## config.mk

```make
export PLATFORM = asap7
export DESIGN_NAME = iter_shifter
export DESIGN_NICKNAME = d
export VERILOG_FILES = /design/src/rtl/shift_pkg.sv /design/src/rtl/shift_step.sv /design/src/rtl/iter_shifter.sv
export SDC_FILE = /design/constraint.sdc
export NUM_CORES = 1
export LEC_CHECK = 0
export BUFFER_PORTS_ARGS = -buffer_cell BUFx2_ASAP7_75t_R
export CAP_MARGIN = 20
export CORE_UTILIZATION = 49
export CORNER = TC
export CTS_CLUSTER_DIAMETER = 5
export DETAILED_ROUTE_END_ITERATION = 7
export PLACE_DENSITY = 0.84
export SLEW_MARGIN = 25
export SYNTH_ARGS = -nofsm -noshare
export SYNTH_HDL_FRONTEND = slang
export SYNTH_SLANG_ARGS = --single-unit
export TNS_END_PERCENT = 10
```

## constraint.sdc

```tcl
# times in ps, capacitances in fF
create_clock -name clk -period 330 [get_ports clk]
set_input_delay 49.5 -clock clk [delete_from_list [all_inputs] [get_ports clk]]
set_output_delay 49.5 -clock clk [all_outputs]
set_load 1 [all_outputs]
```

## src/rtl/shift_pkg.sv

```systemverilog
// Shared encodings and constants for the iterative operand shifter.
package shift_pkg;

    typedef enum logic [1:0] {
        SH_LSL = 2'b00,
        SH_LSR = 2'b01,
        SH_ASR = 2'b10,
        SH_ROR = 2'b11
    } sh_type_e;

    typedef enum logic [1:0] {
        ST_IDLE  = 2'b00,
        ST_SHIFT = 2'b01,
        ST_DONE  = 2'b10
    } state_e;

    localparam int unsigned SH_MAX_STEPS = 33;
    localparam int unsigned CNT_W        = 6;

endpackage

```

## src/rtl/shift_step.sv

```systemverilog
// One-bit shift step: LSL/LSR/ASR/ROR. For ROR the incoming MSB comes from fill,
// which allows the same step to perform RRX.
module shift_step
    import shift_pkg::*;
#(
    parameter int unsigned WIDTH = 32
) (
    input  logic [WIDTH-1:0] value,
    input  sh_type_e         sh_type,
    input  logic             fill,
    output logic [WIDTH-1:0] next_value,
    output logic             bit_out
);

    always_comb begin
        next_value = value;
        bit_out    = value[0];
        case (sh_type)
            SH_LSL: begin
                next_value = {value[WIDTH-2:0], 1'b0};
                bit_out    = value[WIDTH-1];
            end
            SH_LSR: next_value = {1'b0, value[WIDTH-1:1]};
            SH_ASR: next_value = {value[WIDTH-1], value[WIDTH-1:1]};
            SH_ROR: next_value = {fill, value[WIDTH-1:1]};
            default: next_value = value;
        endcase
    end

endmodule

```

## src/rtl/iter_shifter.sv

```systemverilog
// Iterative ARM-style register shifter feeding ALU operand B and shiftCout.
// Optional SHIFT_RRX_EN adds the rrx input for single-step rotate-right-extended.
module iter_shifter
    import shift_pkg::*;
#(
    parameter int unsigned WIDTH   = 32,
    parameter int unsigned SHAMT_W = 8
) (
    input  logic               clk,
    input  logic               rst_n,
    input  logic               start_valid,
    output logic               start_ready,
    input  logic [WIDTH-1:0]   data_in,
    input  logic [SHAMT_W-1:0] shamt,
    input  logic [1:0]         shtype,
    input  logic               c_in,
    output logic               out_valid,
    input  logic               out_ready,
    output logic [WIDTH-1:0]   dout,
    output logic               shift_cout
`ifdef SHIFT_RRX_EN
    ,
    input  logic               rrx
`endif
);

    state_e           state_q, state_d;
    logic [WIDTH-1:0] val_q;
    logic             carry_q;
    sh_type_e         type_q;
    logic [CNT_W-1:0] count_q;
    logic [CNT_W-1:0] n_eff;
    logic             accept;
    logic [WIDTH-1:0] step_val;
    logic             step_out;
    logic             step_fill;
`ifdef SHIFT_RRX_EN
    logic             rrx_q;
`endif

    assign accept      = start_valid && start_ready;
    assign start_ready = (state_q == ST_IDLE);
    assign out_valid   = (state_q == ST_DONE);
    assign dout        = val_q;
    assign shift_cout  = carry_q;

    always_comb begin
        n_eff = '0;
        if (sh_type_e'(shtype) == SH_ROR) begin
            if ((shamt[4:0] == '0) && (shamt != '0))
                n_eff = CNT_W'(32);
            else
                n_eff = CNT_W'(shamt[4:0]);
        end else if (shamt > SHAMT_W'(SH_MAX_STEPS)) begin
            n_eff = CNT_W'(SH_MAX_STEPS);
        end else begin
            n_eff = CNT_W'(shamt);
        end
`ifdef SHIFT_RRX_EN
        if ((sh_type_e'(shtype) == SH_ROR) && (shamt == '0) && rrx)
            n_eff = CNT_W'(1);
`endif
    end

`ifdef SHIFT_RRX_EN
    assign step_fill = rrx_q ? carry_q : val_q[0];
`else
    assign step_fill = val_q[0];
`endif

    shift_step #(.WIDTH(WIDTH)) u_step (
        .value      (val_q),
        .sh_type    (type_q),
        .fill       (step_fill),
        .next_value (step_val),
        .bit_out    (step_out)
    );

    always_ff @(posedge clk or negedge rst_n) begin
        if (!rst_n) state_q <= ST_IDLE;
        else        state_q <= state_d;
    end

    // A zero count still passes through SHIFT for one idle cycle so the
    // result always appears max(N,1) edges after accept.
    always_comb begin
        state_d = state_q;
        case (state_q)
            ST_IDLE:  if (accept) state_d = ST_SHIFT;
            ST_SHIFT: if (count_q <= CNT_W'(1)) state_d = ST_DONE;
            ST_DONE:  if (out_ready) state_d = ST_IDLE;
            default:  state_d = ST_IDLE;
        endcase
    end

    always_ff @(posedge clk or negedge rst_n) begin
        if (!rst_n) begin
            val_q   <= '0;
            carry_q <= 1'b0;
            type_q  <= SH_LSL;
            count_q <= '0;
`ifdef SHIFT_RRX_EN
            rrx_q   <= 1'b0;
`endif
        end else if (accept) begin
            val_q   <= data_in;
            carry_q <= c_in;
            type_q  <= sh_type_e'(shtype);
            count_q <= n_eff;
`ifdef SHIFT_RRX_EN
            rrx_q   <= rrx && (sh_type_e'(shtype) == SH_ROR) && (shamt == '0);
`endif
        end else if ((state_q == ST_SHIFT) && (count_q != '0)) begin
            val_q   <= step_val;
            carry_q <= step_out;
            count_q <= count_q - CNT_W'(1);
        end
    end

endmodule
```

==> results.md, run 1 <==
* Core area at around 90 um2
* Post-CTS sizing at 0
* Crit path max-delay cell type: DFFASRHQNx1
* Vias per cell at about 6.9
* First-pass GRT wire length at 1.56 mm
* Max layer used: M5
* Worst hold stages at 3
* H-tree depth at 2
* Root cell of the clock tree: BUFx2
* Die area at 133 um2
* R2R cell count at 4
* Horiz. Die Dim at 11.5 um
* Crit start category: register
* Setup TNS at 0 ps
* Routability congestion estimate at 0.525
* Synth Flop Type: DFFASRHQNx1
* Synth warnings at 1
* Vias in the first global route at roughly 3400
* HPWL Detailed at 696 um
* #FFs+latches synth at 43
* N_diodes at 0
* Worst-Margin Slew at 194 ps
* Iter 0 DRT Violations at 134
* # hold bufs at CTS at 0
* Pwr Density at about 24000 nW/um2
* Clock buffer depth at 2
* Reg2Reg Setup Slack at between 30 and 40 ps
* Synth cell types at 29
* Hold Crit Class: input port to register
* WHS Endpoint: state_q[1]$_DFFE_PN0P_
* CTS buffer count at 5
* Routed WL per cell at 1.88 um
* M3 wire length at approximately 480 um
* Clk slew on worst S/H paths at approximately 37 ps
* Via count at 3550
* Worst Setup Path Type: register to register
* Layout cell share with drive strength beyond 1 at 34.2%
* Starting Density at 49.6%
* Final Hold Fails at 0
* Skew final at 4.94 ps
* Synth Cell Area at 44.5 um2
* CTS tree: done
* Reg-to-Reg End: dout[15]$_DFFE_PN0P_
* Post-Place Cell Area at about 53 um2
* Nets at approximately 490
* Leakage power at ~34 nW
* Clk Latency, worst-skew pair at 54 ps
* Syn_area_per_cell at 0.134 um2
* Synth-to-Final Area Change at 19.0%
* Fin crit share at 88.5%
* Placed instance count at 505
* Final core utilization at around three fifths
* Data arrival, critical path at 329 ps
* TritonRoute pass-1 iters at 4
* Non-Filler Instances at 511
* Number of setup violations in the final report at 0
* Status: finished clean
* Tmin final at 292 ps
* R2r startpoint: count_q[0]$_DFFE_PN0P_
* Number of remaining DRC errors at 0
* DRT antenna net count at 0
* Post-route cell area at around 53 um2
* Hold_sp: out_ready
* Critical path's largest stage delay at 87 ps
* CTS sink count at 43
* Row cnt at 35
* Detailed-routed wire length on M4 at approximately 110 um
* Dpl ws at 47.9 ps
* Post-synthesis sequential area ratio at 36.6%
* Worst endpoint required time at ~370 ps
* Largest net degree at the start of global routing at 44
* Grt total ovfl at 0
* Asr flop ratio synth at 100%
* Max Cap Viol at 0
* CP Cell Sequence: AND3x4 > AOI211x1 > NOR2x2 > OA21x2
* Relative slew slack at 39.2%
* I/O Pins at just over 80
* Post-synthesis cell count at approximately 330
* Worst setup margin at 37.9 ps
* Pins over their slew limit at 0
* Max frequency at 3420 MHz
* Max FO, Critical Path at 32
* I/O Buffers at 81
* Power, Total at 1.29 mW
* WL final at 960 um
* RSZ-0062 raised after global routing: no
* M2 WL at around 340 um
* Die Ht at 11.5 um
* Fin Hold WS at 13.3 ps
* Fillers at a little over 500
* Worst VDD drop at around 7.1 mV
* Post-CTS Setup Inserts at 0
* GRT Resource Usage Total at under 10%
* Crit end category: register
## state kept, by name (all words and copies together) (netlist names)
| signal | cells |
|---|---|
| type_q | 2 |
| dout | 32 |
| shift_cout | 1 |
| count_q | 6 |
| state_q | 2 |
## layout make-up
type	count	area [um2]	area share, %
Timing Repair Buffer	92	6.98	13.2
Multi-Input combinational cell	215	23.5	44.4
Sequential cell	43	16.3	30.8
Tie cell	43	1.88	3.55
Inverter	42	1.84	3.47
Clock buffer	6	0.437	0.826
Tap cell	70	2.04	3.85
## cells in the final DEF, fill, tap and decap left out, types with 2 or more instances in the layout
| cell type | instances |
|---|---|
| AND2x2 | 5 |
| OA21x2 | 34 |
| AND3x1 | 36 |
| NOR2x1 | 2 |
| AOI21x1 | 2 |
| BUFx3 | 9 |
| NAND3x1 | 2 |
| OAI21x1 | 2 |
| OA211x2 | 6 |
| DFFASRHQNx1 | 43 |
| BUFx6f | 2 |
| TIEHIx1 | 43 |
| INVx1 | 42 |
| AOI211x1 | 34 |
| OR3x1 | 36 |
| AND5x1 | 2 |
| NAND2x1 | 3 |
| BUFx2 | 87 |
| AO21x1 | 39 |
| AND3x4 | 2 |
| XNOR2x2 | 2 |
## layer usage
| layer | up-vias | global-route usage, % |
|---|---|---|
| M6 | 0 | 0 |
| M2 | 1888 | 19.7 |
| M4 | 41 | 2.96 |
| M5 | 0 | 1.77 |
| M3 | 276 | 18.0 |
| M7 | - | 0 |
| M1 | 1345 | - |
## power breakdown
| group | switching (mW) | internal [mW] |
|---|---|---|
| sequential | 0.0810 | 0.281 |
| combinational | 0.417 | 0.444 |
| clock | 0.0468 | 0.0186 |
| total | 0.545 | 0.744 |
## cells by family after synthesis
family	Yosys count	share of synthesized area (%)
XOR/XNOR	2	0.721
AND/OR/NAND/NOR	93	19.7
other	1	0.0983
AO/OA/AOI/OAI	120	32.4
flip-flops	43	36.6
buffers and inverters	73	10.5
## cells in the mapped netlist (3+ instances only)
cell type,count,area [um2]
AND2x2,5,0.437
AND3x1,36,3.15
AO21x1,39,3.41
AOI211x1,34,5.95
BUFx2,16,1.17
BUFx3,9,0.787
BUFx6f,6,0.875
DFFASRHQNx1,43,16.3
INVx1,42,1.84
NAND2x1,3,0.262
OA211x2,6,0.700
OA21x2,34,3.47
OR3x1,36,3.15
## worst max path at each step
stage	start	cells after the start	slack (ps)	to
3_5_place_dp	count_q[0]$_DFFE_PN0P_	4	48	dout[27]$_DFFE_PN0P_
4_1_cts	count_q[0]$_DFFE_PN0P_	4	42	dout[18]$_DFFE_PN0P_
6_report	count_q[0]$_DFFE_PN0P_	4	38	dout[15]$_DFFE_PN0P_
2_1_floorplan	count_q[0]$_DFFE_PN0P_	6	85	dout[0]$_DFFE_PN0P_
5_1_grt	count_q[0]$_DFFE_PN0P_	4	31	dout[18]$_DFFE_PN0P_
3_3_place_gp	count_q[0]$_DFFE_PN0P_	4	54	dout[20]$_DFFE_PN0P_
## critical path: cells and delay by family (launching register included)
| family | cells | cell delay, ps |
|---|---|---|
| simple gates | 2 | 106 |
| flops | 1 | 87 |
| compound gates | 2 | 75 |
(Power assumes the default switching activity.)
==> inputs of run 2 (changes only) <==
--- a/config.mk
+++ b/config.mk
@@ -12,5 +12,5 @@
 export CTS_CLUSTER_DIAMETER = 5
 export DETAILED_ROUTE_END_ITERATION = 7
-export PLACE_DENSITY = 0.84
+export PLACE_DENSITY = 0.75
 export SLEW_MARGIN = 25
 export SYNTH_ARGS = -nofsm -noshare
==> constraint.sdc (replaced) <==
# times in ps, capacitances in fF
create_clock -name clk -period 330 [get_ports clk]
set_input_delay 16.5 -clock clk [delete_from_list [all_inputs] [get_ports clk]]
set_output_delay 16.5 -clock clk [all_outputs]
set_load 1 [all_outputs]
==> results.md, run 2 (synthesis gave the netlist of run 1 again) <==
* Status: finished clean
* Row cnt at 35 (unchanged)
* Leading cell types in the layout, fill and taps excluded: 127 x BUFx2, 43 x DFFASRHQNx1, 43 x TIEHIx1, 42 x INVx1, 39 x AO21x1
* R2R cell count at 5 (+1)
* HPWL Detailed at 670 um (-3.7%)
* Reg2Reg Setup Slack at 32 ps (-6 ps)
* Clk slew on worst S/H paths at 38 ps (about the same)
* TritonRoute pass-1 iters at 2 (-2)
* Layout cell share with drive strength beyond 1 at 39.8% (+5.6 points)
* Pins over their slew limit at 0 (unchanged)
* Pwr Density at 23400 nW/um2 (-3.6%)
* Worst hold stages at 4 (+1)
* WL final at 958 um (-0.21%)
* Die area at 133 um2 (unchanged)
* Starting Density at 49.6% (unchanged)
* GRT Resource Usage Total at 8.78% (+0.058 points)
* Critical path's largest stage delay at 89 ps (about the same)
* Routability congestion estimate at 0.515 (-1.8%)
* Power, Total at 1.32 mW (+2.5%)
* Hold_sp: shamt[0]
* R2r startpoint: count_q[0]$_DFFE_PN0P_
* Relative slew slack at 40.1% (+0.90 points)
* DRT antenna net count at 0 (unchanged)
* Synth-to-Final Area Change at 26.6%
* WHS Endpoint: count_q[5]$_DFFE_PN0P_
* First-pass GRT wire length at 1.57 mm (+0.96%)
* Worst-Margin Slew at 192 ps (-2.87 ps)
* I/O Pins at 82 (unchanged)
* RSZ-0062 raised after global routing: no
* Die Ht at 11.5 um (unchanged)
* Detailed-routed wire length on M4 at 81 um (-28%)
* Number of setup violations in the final report at 0 (unchanged)
* Skew final at 5.96 ps (+1.02 ps)
* Clock buffer depth at 2 (unchanged)
* Data arrival, critical path at 341 ps (+11 ps)
* H-tree depth at 2 (unchanged)
* Tmin final at 298 ps (+5.90 ps)
* Number of remaining DRC errors at 0 (unchanged)
* Via count at 3687 (+3.9%)
* Nets at 528 (+8.0%)
* Post-route cell area at 56.3 um2 (+6.3%)
* Post-CTS sizing at 0 (unchanged)
* Clk Latency, worst-skew pair at 55 ps (about the same)
* Leakage power at 37.1 nW (+10%)
* Final core utilization at 62.7% (+3.7 points)
* Reg-to-Reg End: count_q[2]$_DFFE_PN0P_
* Non-Filler Instances at 552 (+8.0%)
* Largest net degree at the start of global routing at 45 (+2.3%)
* Final Hold Fails at 0 (unchanged)
* Setup TNS at 0 ps (unchanged)
* Crit path max-delay cell type: DFFASRHQNx1
* Max Cap Viol at 0 (unchanged)
* Iter 0 DRT Violations at 137 (+2.2%)
* Max frequency at 3360 MHz (-2.0%)
* Root cell of the clock tree: BUFx2
* Hold Crit Class: input port to register
* M2 WL at 355 um (+4.1%)
* Horiz. Die Dim at 11.5 um (unchanged)
* Grt total ovfl at 0 (unchanged)
* CTS buffer count at 5 (unchanged)
* Crit end category: register
* Worst VDD drop at 6.06 mV (-15%)
* I/O Buffers at 81 (unchanged)
* Vias in the first global route at 3516 (+2.6%)
* Core area at 89.8 um2 (unchanged)
* Vias per cell at 6.68 (-3.9%)
* M3 wire length at 484 um (+1.3%)
* Placed instance count at 504 (-0.20%)
* Max FO, Critical Path at 37 (+16%)
* Worst endpoint required time at 373 ps (+5 ps)
* Post-CTS Setup Inserts at 0 (unchanged)
* Crit start category: register
* Largest register FFs at 32 (unchanged)
* Commonest non-fill, non-tap cell in the layout: BUFx2
* Worst Setup Path Type: register to register
* Fin crit share at 90.3% (+1.8 points)
* Routed WL per cell at 1.74 um (-7.6%)
* CTS tree: done
* Post-Place Cell Area at 52.6 um2 (+0.17%)
* N_diodes at 0 (unchanged)
* CP Cell Sequence: AND3x4 > AOI211x1 > BUFx3 > OR2x2 > OA22x2
* CTS sink count at 43 (unchanged)
[run 2: worst max path at each step]
stage / from / end / slack, ps / cells past startpoint
CTS: count_q[0]$_DFFE_PN0P_ / count_q[2]$_DFFE_PN0P_ / 37 / 5
floorplan: count_q[0]$_DFFE_PN0P_ / dout[0]$_DFFE_PN0P_ / 85 / 6
global route: count_q[0]$_DFFE_PN0P_ / count_q[2]$_DFFE_PN0P_ / 23 / 5
detailed placement: count_q[0]$_DFFE_PN0P_ / count_q[1]$_DFFE_PN0P_ / 41 / 5
global placement: count_q[0]$_DFFE_PN0P_ / count_q[2]$_DFFE_PN0P_ / 43 / 5
finish: count_q[0]$_DFFE_PN0P_ / count_q[2]$_DFFE_PN0P_ / 32 / 5
[run 2: per-layer routing]
| layer | up-vias | share of wire (%) | track usage, % |
|---|---|---|---|
| M1 | 1425 | - | - |
| M2 | 1976 | 37 | 19.5 |
| M3 | 237 | 51 | 18.7 |
| M4 | 49 | 8.5 | 2.24 |
| M5 | 0 | 3.7 | 2.17 |
| M6 | 0 | 0 | 0 |
| M7 | - | 0 | 0 |
[run 2: report_power, final]
group          internal (mW)  total, mW  switching (mW)  leakage (nW)
Clock                 0.0387     0.0879          0.0493         0.887
Sequential             0.281      0.363          0.0817          7.89
Combinational          0.455      0.870           0.416          28.3
[run 2: cell type report]
class | count | area [um2]
Fill cell | 524 | 33.5
Multi-Input combinational cell | 215 | 23.5
Sequential cell | 43 | 16.3
Timing Repair Buffer | 131 | 9.99
Tap cell | 70 | 2.04
Tie cell | 43 | 1.88
Inverter | 42 | 1.84
Clock buffer | 8 | 0.787
[run 2: what timing repair did]
item	in CTS	in global routing
hold buffers	40	0
setup endpoints to repair	0	0
hold endpoints to repair	73	0
[run 2: worst max-delay path: cells and delay by family, from the launching register on]
| kind | cells | cell delay [ps] |
|---|---|---|
| AND/OR/NAND/NOR | 2 | 79 |
| flip-flops | 1 | 89 |
| AO/OA/AOI/OAI | 2 | 50 |
| buffers and inverters | 1 | 62 |
[run 2: per-stage QoR]
stage / setup WS [ps] / hold slack, ps
2_1_floorplan: 84.8 / -4.66
3_3_place_gp: 43.4 / 45.1
3_5_place_dp: 41.0 / 45.8
4_1_cts: 36.6 / 3.10
5_1_grt: 23.0 / 0.918
6_report: 32.0 / 4.76
